**src/rtl/led_pattern_engine.sv**
```systemverilog
// ---------------------------------------------------------------------------
// led_pattern_engine
//
// Turns a host control word (okWireIn) into time-varying, PWM-dimmed,
// active-high LED patterns and reports a status word (okWireOut).
// Single clock domain (okClk), asynchronous active-low reset.
//
// Ports:
//   okClk   in   1   host interface clock
//   rst_n   in   1   async active-low reset
//   ctrl    in  32   {en[31], -, mode[25:24], speed[23:16], duty[15:8], pattern[7:0]}
//   led_on  out  8   registered LED drive, 1 = lit
//   status  out 32   {state[1:0], mode[1:0], 12'b0, step_cnt (16 bits)}
//
// Parameters:
//   TICK_DIV  okClk cycles per base tick (>= 2)
//   STEP_W    step counter width (reported zero-extended/truncated to 16)
//
// Optional build macro:
//   LED_GAMMA_EN  BREATHE brightness uses (ramp*ramp)>>8 instead of ramp.
//
// State codes on status[31:30]: IDLE=0, LOAD=1, RUN=2.
// ---------------------------------------------------------------------------
module led_pattern_engine #(
    parameter int TICK_DIV = 100800,
    parameter int STEP_W   = 16
) (
    input  logic        okClk,
    input  logic        rst_n,
    input  logic [31:0] ctrl,
    output logic [7:0]  led_on,
    output logic [31:0] status
);
    localparam int            PW        = $clog2(TICK_DIV);
    localparam logic [PW-1:0] PRESC_MAX = PW'(TICK_DIV - 1);

    typedef enum logic [1:0] {
        ST_IDLE = 2'd0,
        ST_LOAD = 2'd1,
        ST_RUN  = 2'd2
    } state_t;

    state_t            state_q;
    logic [31:0]       ctrl_q;
    logic              chg_q;
    logic [PW-1:0]     presc_q;
    logic [7:0]        ival_q;      // ticks seen since the last step
    logic [STEP_W-1:0] step_cnt_q;
    logic [7:0]        rot_q;
    logic [7:0]        ramp_q;
    logic              phase_q;
    logic              dir_dn_q;    // BREATHE ramp direction, 1 = falling
    logic [7:0]        pc_q;        // free-running PWM counter
    logic [7:0]        led_on_q;

    // Control fields, always taken from the registered copy
    logic       en;
    logic [1:0] mode;
    logic [7:0] pat, duty, spd;
    assign en   = ctrl_q[31];
    assign mode = ctrl_q[25:24];
    assign spd  = ctrl_q[23:16];
    assign duty = ctrl_q[15:8];
    assign pat  = ctrl_q[7:0];

    logic       tick, step, gate;
    logic [7:0] ramp_eff, deff, led_d;

    assign tick = (presc_q == PRESC_MAX);
    assign step = tick && (ival_q == spd);   // every (S+1)-th tick

`ifdef LED_GAMMA_EN
    assign ramp_eff = 8'(({8'b0, ramp_q} * {8'b0, ramp_q}) >> 8);
`else
    assign ramp_eff = ramp_q;
`endif

    assign deff = (mode == 2'b11) ? ramp_eff : duty;
    assign gate = (pc_q < deff);

    always_comb begin
        led_d = 8'h00;
        case (mode)
            2'b00:   led_d = pat;
            2'b01:   led_d = phase_q ? pat : 8'h00;
            2'b10:   led_d = rot_q;
            default: led_d = pat;
        endcase
        if (!gate) led_d = 8'h00;
    end

    always_ff @(posedge okClk or negedge rst_n) begin
        if (!rst_n) begin
            state_q    <= ST_IDLE;
            ctrl_q     <= '0;
            chg_q      <= 1'b0;
            presc_q    <= '0;
            ival_q     <= '0;
            step_cnt_q <= '0;
            rot_q      <= '0;
            ramp_q     <= '0;
            phase_q    <= 1'b0;
            dir_dn_q   <= 1'b0;
            pc_q       <= '0;
            led_on_q   <= '0;
        end else begin
            ctrl_q <= ctrl;
            chg_q  <= (ctrl != ctrl_q);   // identical rewrites never restart
            pc_q   <= pc_q + 8'd1;

            case (state_q)
                ST_IDLE: begin
                    presc_q    <= '0;
                    ival_q     <= '0;
                    step_cnt_q <= '0;
                    led_on_q   <= '0;
                    if (en) state_q <= ST_LOAD;
                end

                ST_LOAD: begin
                    presc_q    <= '0;
                    ival_q     <= '0;
                    step_cnt_q <= '0;
                    rot_q      <= pat;
                    phase_q    <= 1'b1;
                    ramp_q     <= '0;
                    dir_dn_q   <= 1'b0;
                    led_on_q   <= '0;
                    if (!en)        state_q <= ST_IDLE;
                    else if (!chg_q) state_q <= ST_RUN;
                end

                ST_RUN: begin
                    if (!en) begin
                        state_q    <= ST_IDLE;
                        presc_q    <= '0;
                        ival_q     <= '0;
                        step_cnt_q <= '0;
                        led_on_q   <= '0;
                    end else if (chg_q) begin
                        // Restart; any tick this cycle is dropped
                        state_q  <= ST_LOAD;
                        led_on_q <= '0;
                    end else begin
                        led_on_q <= led_d;
                        presc_q  <= tick ? '0 : presc_q + PW'(1);
                        if (tick) ival_q <= step ? 8'd0 : ival_q + 8'd1;
                        if (step) begin
                            step_cnt_q <= step_cnt_q + STEP_W'(1);
                            phase_q    <= ~phase_q;
                            rot_q      <= {rot_q[6:0], rot_q[7]};
                            // Ramp dwells one step at each end: 512-step period
                            if (!dir_dn_q) begin
                                if (ramp_q == 8'hFF) dir_dn_q <= 1'b1;
                                else                 ramp_q   <= ramp_q + 8'd1;
                            end else begin
                                if (ramp_q == 8'h00) dir_dn_q <= 1'b0;
                                else                 ramp_q   <= ramp_q - 8'd1;
                            end
                        end
                    end
                end

                default: state_q <= ST_IDLE;
            endcase
        end
    end

    assign led_on = led_on_q;
    assign status = {state_q, mode, 12'b0, 16'(step_cnt_q)};

endmodule

```
**config.mk**
```make
export PLATFORM = ihp-sg13g2
export DESIGN_NAME = led_pattern_engine
export DESIGN_NICKNAME = d
export VERILOG_FILES = /design/src/rtl/led_pattern_engine.sv
export SDC_FILE = /design/constraint.sdc
export NUM_CORES = 1
export LEC_CHECK = 0
export ABC_AREA = 1
export BUFFER_PORTS_ARGS = -buffer_cell sg13g2_buf_2
export CAP_MARGIN = 20
export CELL_PAD_IN_SITES_DETAIL_PLACEMENT = 0
export CELL_PAD_IN_SITES_GLOBAL_PLACEMENT = 2
export CORE_ASPECT_RATIO = 0.9
export CORE_UTILIZATION = 38
export CTS_CLUSTER_DIAMETER = 60
export DETAILED_ROUTE_END_ITERATION = 10
export PLACE_DENSITY_LB_ADDON = 0.2
export SYNTH_ARGS = -nofsm -noshare
export SYNTH_HDL_FRONTEND = slang
export SYNTH_SLANG_ARGS = --single-unit
```
**constraint.sdc**
```tcl
create_clock -name okClk -period 1.6 [get_ports okClk]
set_input_delay 0.08 -clock okClk [delete_from_list [all_inputs] [get_ports okClk]]
set_output_delay 0.08 -clock okClk [all_outputs]
set_load 0.01 [all_outputs]
```
# Word level (Yosys, flattened, before mapping)
# Cells that the tools add are included.
dict set report op_classes {
  add_sub_neg 6
  magnitude_cmp 1
  n_eq_ne 20
  mux 48
  n_bitwise 1
  reduce_logical 12
}
# operator count
set op_table {}
lappend op_table {{2-to-1 mux 8 bit} 18}
lappend op_table {{one-hot mux 8 bit (2 select lines)} 5}
lappend op_table {{2-to-1 mux 17 bit} 3}
lappend op_table {{2-to-1 mux 16 bit} 3}
lappend op_table {{one-hot mux 17 bit (2 select lines)} 1}
lappend op_table {{inequality test 32 bit} 1}
lappend op_table {{one-hot mux 16 bit (2 select lines)} 1}
lappend op_table {{adder 8 x 1 -> 8 bit, second input constant} 3}
lappend op_table {{inequality test 3 bit, second input constant} 7}
lappend op_table {{adder 17 x 1 -> 17 bit, second input constant} 1}
lappend op_table {{equality test 17 bit, second input constant} 1}
lappend op_table {{adder 16 x 1 -> 16 bit, second input constant} 1}
lappend op_table {{2-to-1 mux 2 bit} 5}
lappend op_table {{2-to-1 mux 1 bit} 9}
lappend op_table {{AND reduction 3 bit} 3}
lappend op_table {{equality test 8 bit} 1}
lappend op_table {{equality test 8 bit, second input constant} 1}
lappend op_table {{logical NOT 8 bit} 1}
lappend op_table {{less-than comparator 8 bit} 1}
lappend op_table {{inequality test 2 bit, second input constant} 4}
lappend op_table {{subtractor 8 x 1 -> 8 bit, second input constant} 1}
lappend op_table {{equality test 2 bit, second input constant} 3}
lappend op_table {{one-hot mux 2 bit (3 select lines)} 1}
lappend op_table {{AND reduction 6 bit} 1}
lappend op_table {{other kinds (9)} 12}
dict set report word_totals {
  reg_bits 110
}

# Logic depth before layout (Yosys ltp)
# Gate-level depths: netlist of run 1.
dict set report depth {
  word_depth 7
  mapped_depth 16
}

# Least setup slack after synthesis of run 1
# OpenSTA, ideal clock, no wires.
dict set report synth_path {
  path_type {register to register}
  start {register presc_q[1]}
  end {register ramp_q[6], in the netlist ramp_eff[6]}
  setup_ps 127
  arrival_time_ps 1232
  t_required_ps 1473
  setup_slack_ps 241
  stages_incl_launch_ff 17
  path_buffers 1
  synth_period_minus_slack_ps 1359
  cell_sequence {dfrbpq_1 -> nand2_2 -> inv_2 -> nand2_2 -> nor2_2 -> nand2_2 -> nor2_2 -> and2_2 -> nand2_2 -> inv_2 -> nand2_2 -> nand2_2 -> inv_2 -> nor2_2 -> buf_8 -> nand3_1 -> o21ai_1}
}
dict set report synth_via {
  elab_chain_cells 4
}
# item line_no
set synth_rtl {}
lappend synth_rtl {{start, declared} 46} ;# logic [PW-1:0] presc_q;
lappend synth_rtl {{start signal, assigned} 146} ;# presc_q <= tick ? '0 : presc_q + PW'(1);
lappend synth_rtl {{equality test 17 bit} 69} ;# assign tick = (presc_q == PRESC_MAX);
lappend synth_rtl {{logical AND 1 bit} 70} ;# assign step = tick && (ival_q == spd);
lappend synth_rtl {{inequality test 2 bit (no line)} -}
lappend synth_rtl {{AND reduction 6 bit (no line)} -}
lappend synth_rtl {{end signal, assigned} 155} ;# else ramp_q <= ramp_q + 8'd1;
lappend synth_rtl {{end signal, assigned} 158} ;# else ramp_q <= ramp_q - 8'd1;
lappend synth_rtl {{end, declared} 50} ;# logic [7:0] ramp_q;
# Every way passes these cells.
# A chain may end at the register's enable or synchronous reset.

# Worst setup path in the final report of run 1
dict set report layout_path {
  start {register step_cnt_q[1]}
  end {register step_cnt_q[15]}
}
dict set report layout_via {
  elab_chain_cells 5
}
# item line_no
set layout_rtl {}
lappend layout_rtl {{start, declared} 48} ;# logic [STEP_W-1:0] step_cnt_q;
lappend layout_rtl {{start signal, assigned} 149} ;# step_cnt_q <= step_cnt_q + STEP_W'(1);
lappend layout_rtl {{adder 16 x 1 -> 16 bit} 149}
lappend layout_rtl {{2-to-1 mux 16 bit} 148} ;# if (step) begin
lappend layout_rtl {{2-to-1 mux 16 bit} 140} ;# end else if (chg_q) begin
lappend layout_rtl {{2-to-1 mux 16 bit} 134} ;# if (!en) begin
lappend layout_rtl {{one-hot mux 16 bit (2 select lines)} 111} ;# case (state_q)
# Every way passes these cells. The select of a mux whose other input is x is not followed.

==> results_dict.tcl, run 1 <==
set metrics [dict create \
    port_buffers 61 \
    setup_ws_ns 0.102 \
    clock_latency_ns 0.30 \
    die_y_um 189 \
    tapCellCount 0 \
    crit_path_end_kind "flip-flop" \
    cp_top_family "simple AND/OR/NAND/NOR gates" \
    fin_nets 817 \
    avgSynthCellArea_um2 16.1 \
    setup_viol 0 \
    ant_nets 0 \
    wl_per_cell_um 25.3 \
    required_ns 1.78 \
    pin_count 74 \
    max_slew_margin_pct 84.4 \
    ys_seq_area_share_pct 54.1 \
    fin_crit_ns 1.50 \
    power.total_mw 6.32 \
    drv_slew 0 \
    crit_path_start "step_cnt_q[1]" \
    pre_cts_ws_ns 0.0134 \
    syn2layout_area_growth_pct 22.8 \
    die_area_um2 38800 \
    startpoint_type "flip-flop" \
    hold_viol_final 0 \
    cp_num_buf_inv 1 \
    routed-wl-metal4_um 219 \
    ys_ff_latch 110 \
    cts_tree "done" \
    p_leak_nw 922 \
    status "complete, but fails checks" \
    drc 0 \
    hpwl_um 15700 \
    wl_metal3_um 9430 \
    place.gp.congestion 0.498 \
    fp.coreArea_um2 25800 \
    rrSetupSlack_ns 0.10 \
    grt_usage_pct 7.00 \
    slowest_delay_ns 0.21 \
    wl_metal2_um 10200 \
    path_cells "nand2_2 -> nor2_2 -> nand4_1 -> nor3_2 -> nand4_1 -> buf_2 -> nor3_2 -> nand3_1 -> nand2_1 -> nand2_1 -> nor2b_1" \
    r2r_start "step_cnt_q[1]" \
    hold_class "in -> async" \
    antenna_found_initial 0 \
    htreeDepth 4 \
    start_util_pct 38.7 \
    critPathArrivalTime_ns 1.68 \
    cts.path.max_buffers 2 \
    routed_wl_um 19800 \
    violations "fanout limit" \
    first_pass_iters 4 \
    synthCells 619 \
    routed-via-count 4567 \
    layout_common_cells "dfrbpq_1, nand2_1, inv_1, buf_2, nor2_1" \
    cts_inserted_buffers 17 \
    diodes 0 \
    period_share_pct 93.6 \
    max_cap_viol_count 0 \
    path_max_fanout 4 \
    cts_sinks 110 \
    fill_cells 1494 \
    yosys_warnings 1 \
    grt_pass1_wl_um 31300 \
    first_iter_violations 170 \
    drive_gt1_share_pct 14.9 \
    synth_area_um2 9960 \
    clk_pin_slew_ns 0.03 \
    worstMarginPinSlew_ns 0.391 \
    crit_type "reg -> reg" \
    ctsRootBufferMaster "buf_8" \
    die_width_um 206 \
    power_density_nw_per_um2 517 \
    final_common_cell "dfrbpq_1" \
    skew_ns 0.00493 \
    num_rows 40 \
    drv_fanout 1 \
    grt_max_degree 17 \
    max_freq_ghz 0.667 \
    vdd_drop_max_mv 12.4 \
    overflow 0 \
    avgViaCountPerCell 5.83 \
    grt_pass1_vias 4859 \
    cp_slowest_cell "dfrbpq_1" \
    post_synth_num_cell_types 31 \
]
## where the power goes
part	switching, mW	internal [mW]
Combinational	0.149	0.137
Clock	0.772	1.50
Sequential	0.0269	3.73
## routing by layer
layer / share of wire [%] / GRT usage, % / up-vias
Metal5: 0 / 0 / -
Metal4: 1.1 / 0 / 0
Metal3: 48 / 12.3 / 42
Metal2: 51 / 16.0 / 2082
Metal1: - / - / 2443
## flip-flops by register name, summed over array words and instances, names as in the netlist
signal	cells
presc_q	17
ramp_eff	8
ival_q	8
rot_q	8
phase_q	1
state_q	2
pc_q	8
ctrl_q	32
chg_q	1
dir_dn_q	1
led_on	8
step_cnt_q	16
## final timing paths
check | end | cells past startpoint
max | step_cnt_q[15] | 11
min | ctrl_q[26] | 1
max reg2reg | step_cnt_q[15] | 11
min reg2reg | pc_q[2] | 1
max in group asynchronous | ramp_eff[5] | 3
min in group okClk | ctrl_q[11] | 2
## worst reg2reg max path, stage delays in order (launching register included)
cell	delay [ns]
dfrbpq_1	0.21
nand2_2	0.08
nor2_2	0.10
nand4_1	0.18
nor3_2	0.18
nand4_1	0.14
buf_2	0.12
nor3_2	0.11
nand3_1	0.11
nand2_1	0.06
nand2_1	0.06
nor2b_1	0.05
## kinds of logic (layout without fill, tap and decap cells)
family	count (synthesis)	in the layout	synth area share [%]
other	1	12	0.0729
AOI/OAI and AO/OA	94	94	9.47
xor gates and xnor gates	55	55	8.01
buffers and inverters	98	251	6.10
DFF	110	110	54.1
and+or+nand+nor	261	261	22.2
## cell type report
| type | count | area [um^2] | share of cell area, % |
|---|---|---|---|
| clock inverter | 2 | 10.9 | 0.0890 |
| timing repair buffer | 159 | 1610 | 13.2 |
| multi-input combinational | 410 | 3970 | 32.5 |
| sequential | 110 | 5390 | 44.1 |
| clock buffer | 17 | 749 | 6.13 |
| tie | 12 | 87.1 | 0.712 |
| inverter | 73 | 406 | 3.32 |
## through the flow
| step | TNS, ns | area [um^2] | utilization [%] | hold WS (ns) | instances |
|---|---|---|---|---|---|
| 2_1_floorplan | 0 | 10000 | - | 0.112 | 630 |
| 3_3_place_gp | 0 | 10800 | 42.0 | 0.181 | 717 |
| 3_5_place_dp | 0 | 10800 | 42.0 | 0.182 | 717 |
| 4_1_cts | 0 | 12100 | 46.9 | 0.000647 | 768 |
| 5_1_grt | -0.0252 | 12200 | 47.5 | 0.0179 | 783 |
| 6_report | 0 | 12200 | 47.5 | 0.0251 | 783 |
## synth_stat cells
library cell | n | area share (%)
nor3_1 | 23 | 2.1
tielo | 1 | 0.073
xor2_1 | 39 | 5.7
and3_1 | 2 | 0.26
nor3_2 | 2 | 0.33
buf_8 | 1 | 0.24
a21oi_1 | 33 | 3.0
a221oi_1 | 11 | 1.6
nand2b_1 | 10 | 0.91
nand3b_1 | 1 | 0.13
buf_2 | 2 | 0.18
a21oi_2 | 1 | 0.15
o21ai_1 | 36 | 3.3
buf_1 | 22 | 1.6
nand2_1 | 73 | 5.3
nor2b_1 | 10 | 0.91
nor2_1 | 64 | 4.7
nor2_2 | 7 | 0.77
inv_2 | 5 | 0.36
a22oi_1 | 12 | 1.3
and2_2 | 1 | 0.11
or4_1 | 1 | 0.15
nand4_1 | 13 | 1.4
nand3_1 | 36 | 3.3
and2_1 | 3 | 0.27
xnor2_1 | 16 | 2.3
nor4_1 | 7 | 0.77
nand2_2 | 8 | 0.87
dfrbpq_1 | 110 | 54
inv_1 | 68 | 3.7
a21o_1 | 1 | 0.13
## repair_timing
action / 4_1_cts / 5_1_grt
hold buffers: 32 / 0
setup endpoints to repair: 0 / 30
gates resized for setup: 0 / 6
hold endpoints to repair: 32 / 0
setup buffers: 0 / 15
Power figures use the tool's default switching activity.
==> inputs of run 2 (changes only) <==
--- a/config.mk
+++ b/config.mk
@@ -11,6 +11,7 @@
 export CELL_PAD_IN_SITES_DETAIL_PLACEMENT = 0
 export CELL_PAD_IN_SITES_GLOBAL_PLACEMENT = 2
 export CORE_ASPECT_RATIO = 0.9
+export CORE_MARGIN = 25
 export CORE_UTILIZATION = 38
 export CTS_CLUSTER_DIAMETER = 60
 export DETAILED_ROUTE_END_ITERATION = 10
==> constraint.sdc (replaced) <==
create_clock -name okClk -period 1.6 [get_ports okClk]
set_input_delay 0.16 -clock okClk [delete_from_list [all_inputs] [get_ports okClk]]
set_output_delay 0.16 -clock okClk [all_outputs]
set_load 0.01 [all_outputs]
==> results_dict.tcl, run 2 (same netlist as run 1, synthesis figures left out) <==
set metrics [dict create \
    clk_pin_slew_ns 0.03 \
    syn2layout_area_growth_pct 23.1 \
    crit_path_end_kind "flip-flop" \
    worstMarginPinSlew_ns 0.270 \
    overflow 0 \
    power_density_nw_per_um2 515 \
    routed-wl-metal4_um 242 \
    grt_pass1_vias 4815 \
    htreeDepth 4 \
    die_width_um 221 \
    max_slew_margin_pct 89.2 \
    routed.top_layer "Metal4" \
    grt_pass1_wl_um 32800 \
    path_max_fanout 8 \
    rrSetupSlack_ns 0.12 \
    first_pass_iters 4 \
    fill_cells 1524 \
    hpwl_um 16600 \
    start_util_pct 38.8 \
    place.gp.congestion 0.514 \
    cts_inserted_buffers 17 \
    drv_slew 0 \
    startpoint_type "flip-flop" \
    clock_latency_ns 0.30 \
    fin_crit_ns 1.48 \
    wl_metal2_um 11500 \
    max_freq_ghz 0.676 \
    die_area_um2 44900 \
    violations "fanout limit" \
    max_cap_viol_count 0 \
    wl_per_cell_um 27.0 \
    required_ns 1.77 \
    crit_type "reg -> reg" \
    routed_wl_um 21200 \
    ant_nets 0 \
    postPlaceCellArea_um2 10800 \
    avgViaCountPerCell 5.81 \
    final_common_cell "dfrbpq_1" \
    cts_tree "done" \
    critPathArrivalTime_ns 1.65 \
    status "complete, but fails checks" \
    grt_max_degree 17 \
    regArea_um2 5390 \
    largest-register "ctrl_q" \
    final_cell_area_um2 12300 \
    fin_nets 818 \
    vdd_drop_max_mv 8.62 \
    ctsRootBufferMaster "buf_8" \
    grt_setup_unrepaired "yes" \
    fp.coreArea_um2 25700 \
    port_buffers 61 \
    die_y_um 204 \
    grt_usage_pct 6.44 \
    diodes 0 \
    multiInputGateArea_um2 3980 \
    dp.cells 717 \
    pre_cts_ws_ns 0.0690 \
    tapCellCount 0 \
    largest_register_ffs 32 \
    drv_fanout 1 \
    p_leak_nw 907 \
    cts.path.max_buffers 2 \
    hold_viol_final 0 \
    first_iter_violations 149 \
    top_regs "ctrl_q: 32 flops, presc_q: 17 flops, step_cnt_q: 16 flops" \
    layout_common_cells "dfrbpq_1, nand2_1, inv_1, buf_2, nor2_1" \
    drc 0 \
    setup_tns_ns 0 \
    drive_gt1_share_pct 15.1 \
    num_rows 40 \
    period_share_pct 92.4 \
    hold_class "in -> async" \
    routed-via-count 4556 \
    cts_sinks 110 \
    setup_ws_ns 0.121 \
    skew_ns 0.00549 \
    setup_viol 0 \
    pin_count 74 \
    wl_metal3_um 9470 \
    antenna_found_initial 0 \
    instances_no_fill 784 \
]
run 2: changes by cell type in the layout (fill, tap and decap cells not counted):
cell and change:
buf_1 +3, buf_2 -4, buf_4 +1, buf_8 +1, dfrbpq_1 -1, dfrbpq_2 +1, nand2_1 -1, nand2_2 +1
nor3_1 -1, nor3_2 +1
run 2: stage by stage:
step                hold slack [ns]  utilization, %  power [mW]
floorplan                     0.192               -        3.90
global placement              0.262            42.0        4.02
detailed placement            0.264            42.0        4.02
CTS                           0.263            47.0        6.35
global route                  0.266            47.7        6.49
finish                        0.267            47.7        6.32
run 2: area by class of cell:
| cell class | instances | share of cell area (%) |
|---|---|---|
| clock inverter | 2 | 0.0888 |
| sequential | 110 | 44.0 |
| tie | 12 | 0.710 |
| inverter | 73 | 3.31 |
| clock buffer | 17 | 6.11 |
| multi-input combinational | 410 | 32.5 |
| timing repair buffer | 160 | 13.3 |
run 2: metal layers:
| layer | vias up | GRT usage (%) |
|---|---|---|
| Metal5 | - | 0 |
| Metal3 | 28 | 10.6 |
| Metal4 | 0 | 0 |
| Metal2 | 2078 | 15.6 |
| Metal1 | 2450 | - |
run 2: power by group:
part,switching (mW),total (mW),internal (mW)
Sequential,0.0299,3.76,3.73
Combinational,0.148,0.287,0.139
Clock,0.767,2.27,1.50
Total,0.945,6.32,5.37
run 2: repair_timing:
item / 4_1_cts / 5_1_grt
endpoints found under the hold margin: 32 / 0
endpoints found under the setup margin: 0 / 27
setup buffers: 0 / 16
gates resized for setup: 0 / 11
hold buffers: 32 / 0
run 2: worst max-delay path, cell delays in order, from the launching register on:
cell and delay [ns]:
dfrbpq_2 0.19, nand2_2 0.06, inv_2 0.05, nand2_2 0.06
nor2_2 0.08, nand2_2 0.07, nor2_2 0.08, and2_2 0.13
nand2_2 0.09, inv_2 0.05, nand2_2 0.06, nand2_2 0.04
inv_2 0.03, nor2_2 0.11, buf_8 0.11, nand3_1 0.07
o21ai_1 0.05
run 2: final timing paths:
path / start / to / depth (start not counted)
max: presc_q[1] / ramp_eff[3] / 16
min: rst_n / presc_q[7] / 2
max reg2reg: presc_q[1] / ramp_eff[3] / 16
min reg2reg: pc_q[2] / pc_q[2] / 1
max in group asynchronous: rst_n / ramp_eff[3] / 3
min in group okClk: pc_q[2] / pc_q[2] / 1
==> inputs of run 3 (changes only) <==
--- a/config.mk
+++ b/config.mk
@@ -12,7 +12,8 @@
 export CELL_PAD_IN_SITES_GLOBAL_PLACEMENT = 2
 export CORE_ASPECT_RATIO = 0.9
 export CORE_MARGIN = 25
-export CORE_UTILIZATION = 38
+export CORE_UTILIZATION = 39
+export CTS_BUF_LIST = sg13g2_buf_8
 export CTS_CLUSTER_DIAMETER = 60
 export DETAILED_ROUTE_END_ITERATION = 10
 export PLACE_DENSITY_LB_ADDON = 0.2
==> results_dict.tcl, run 3 (same netlist as run 1, synthesis figures left out) <==
set metrics [dict create \
    status "complete, but fails checks" \
    violations "fanout limit" \
    cp_slowest_cell "dfrbpq_2" \
    grt_pass1_vias 4793 \
    routed_wl_um 20300 \
    drc 0 \
    setup_tns_ns 0 \
    period_share_pct 93.1 \
    fill_cells 1498 \
    fp.coreArea_um2 24800 \
    max_freq_ghz 0.671 \
    cts_sinks 110 \
    rrSetupSlack_ns 0.11 \
    die_area_um2 44000 \
    r2r_start "presc_q[1]" \
    max_slew_margin_pct 85.0 \
    path_max_fanout 6 \
    ctsRootBufferMaster "buf_8" \
    drive_gt1_share_pct 15.7 \
    top_regs "ctrl_q: 32 flops, presc_q: 17 flops, step_cnt_q: 16 flops" \
    port_buffers 61 \
    routed-via-count 4411 \
    cp_num_buf_inv 5 \
    hold_ws_ns 0.0285 \
    worstHoldStart "ctrl[9]" \
    crit_path_start "presc_q[1]" \
    critPathArrivalTime_ns 1.60 \
    cts.path.max_buffers 2 \
    final_cell_area_um2 11500 \
    first_pass_iters 4 \
    fin_util_pct 46.5 \
    clk_pin_slew_ns 0.03 \
    wl_per_cell_um 26.9 \
    grt_usage_pct 6.22 \
    max_cap_viol_count 0 \
    path_cells "nand2_2 -> inv_2 -> nand2_2 -> nor2_2 -> nand2_2 -> nor2_2 -> and2_2 -> nand2_2 -> inv_2 -> nand2_2 -> nand2_2 -> inv_2 -> nor2_2 -> buf_8 -> buf_2 -> o21ai_1" \
    grt_max_degree 17 \
    wl_metal3_um 9540 \
    hpwl_um 16200 \
    grt_setup_unrepaired "yes" \
    power_density_nw_per_um2 472 \
    skew_ns 0.00635 \
    pin_count 74 \
    hold_viol_final 0 \
    htreeDepth 4 \
    largest-register "ctrl_q" \
    overflow 0 \
    drv_fanout 1 \
    vdd_drop_max_mv 8.65 \
    wl_metal2_um 10600 \
    r2r-end "ramp_eff[7]" \
    num_rows 39 \
    antenna_found_initial 0 \
    postPlaceCellArea_um2 10800 \
    multiInputGateArea_um2 3960 \
    first_iter_violations 172 \
    tapCellCount 0 \
    fin_crit_ns 1.49 \
    cp_top_family "simple AND/OR/NAND/NOR gates" \
    crit_type "reg -> reg" \
    die_y_um 202 \
    avgViaCountPerCell 5.83 \
    hold_class "in -> reg" \
    start_util_pct 40.2 \
    startpoint_type "flip-flop" \
    crit_path_end_kind "flip-flop" \
    slowest_delay_ns 0.19 \
    required_ns 1.71 \
    place.gp.congestion 0.524 \
    fin_nets 790 \
    worstMarginPinSlew_ns 0.376 \
    largest_register_ffs 32 \
    diodes 0 \
    syn2layout_area_growth_pct 15.6 \
    cp.depth 16 \
    routed-wl-metal4_um 186 \
    ant_nets 0 \
    crit_path_end "ramp_eff[7]" \
    cts_tree "done" \
    setup_viol 0 \
    final_common_cell "dfrbpq_1" \
    p_leak_nw 879 \
    clock_latency_ns 0.23 \
    reg2regPathDepth 16 \
    regArea_um2 5390 \
    grt_pass1_wl_um 31600 \
    drv_slew 0 \
    cts_inserted_buffers 17 \
    crit_path_frequent_cell "nand2_2" \
    die_width_um 218 \
    layout_common_cells "dfrbpq_1, nand2_1, inv_1, buf_2, nor2_1" \
]
run 3: changes by cell type in the layout (fill, tap and decap cells not counted), moves of 5 or more:
cell,previous run,this run
buf_1,58,46
buf_16,16,0
buf_2,65,70
buf_8,4,21
dlygate4sd3_1,32,11
run 3: worst min path at each step:
| stage | cells after the start | end |
|---|---|---|
| after floorplan | 0 | ctrl_q[0] |
| after detailed placement | 1 | ctrl_q[25] |
| after global placement | 1 | ctrl_q[25] |
| after global routing | 1 | ctrl_q[9] |
| final | 1 | ctrl_q[9] |
| after CTS | 1 | ctrl_q[25] |
run 3: per-stage QoR:
stage	setup slack, ns	std cells	power [mW]
detailed placement	0.103	718	4.02
finish	0.110	756	5.43
floorplan	0.241	630	3.90
CTS	0.0813	737	5.45
global placement	0.102	718	4.02
global route	-0.0232	756	5.59
run 3: power by group:
| part | internal [mW] | switching, mW |
|---|---|---|
| clock network | 0.779 | 0.645 |
| logic | 0.113 | 0.141 |
| registers | 3.73 | 0.0294 |
| total | 4.62 | 0.815 |
run 3: final cells by class:
cell class | count | share of cell area [%]
inverters | 73 | 3.53
repair buffers | 132 | 10.9
clock inverters | 2 | 0.0945
multi-input cells | 410 | 34.4
tie cells | 12 | 0.756
flip-flops and latches | 110 | 46.8
clock buffers | 17 | 3.48
run 3: layer usage:
metal	vias to the layer above	share of wire (%)	GRT usage, %
Metal5	-	0	0
Metal1	2390	-	-
Metal2	1988	52	14.2
Metal4	0	0.92	0
Metal3	33	47	11.0
run 3: repair_timing:
| item | in CTS | in global routing |
|---|---|---|
| resized for setup | 0 | 9 |
| setup buffers | 0 | 8 |
| endpoints found under the hold margin | 0 | 11 |
| setup endpoints to repair | 0 | 28 |
| hold buffers | 0 | 11 |
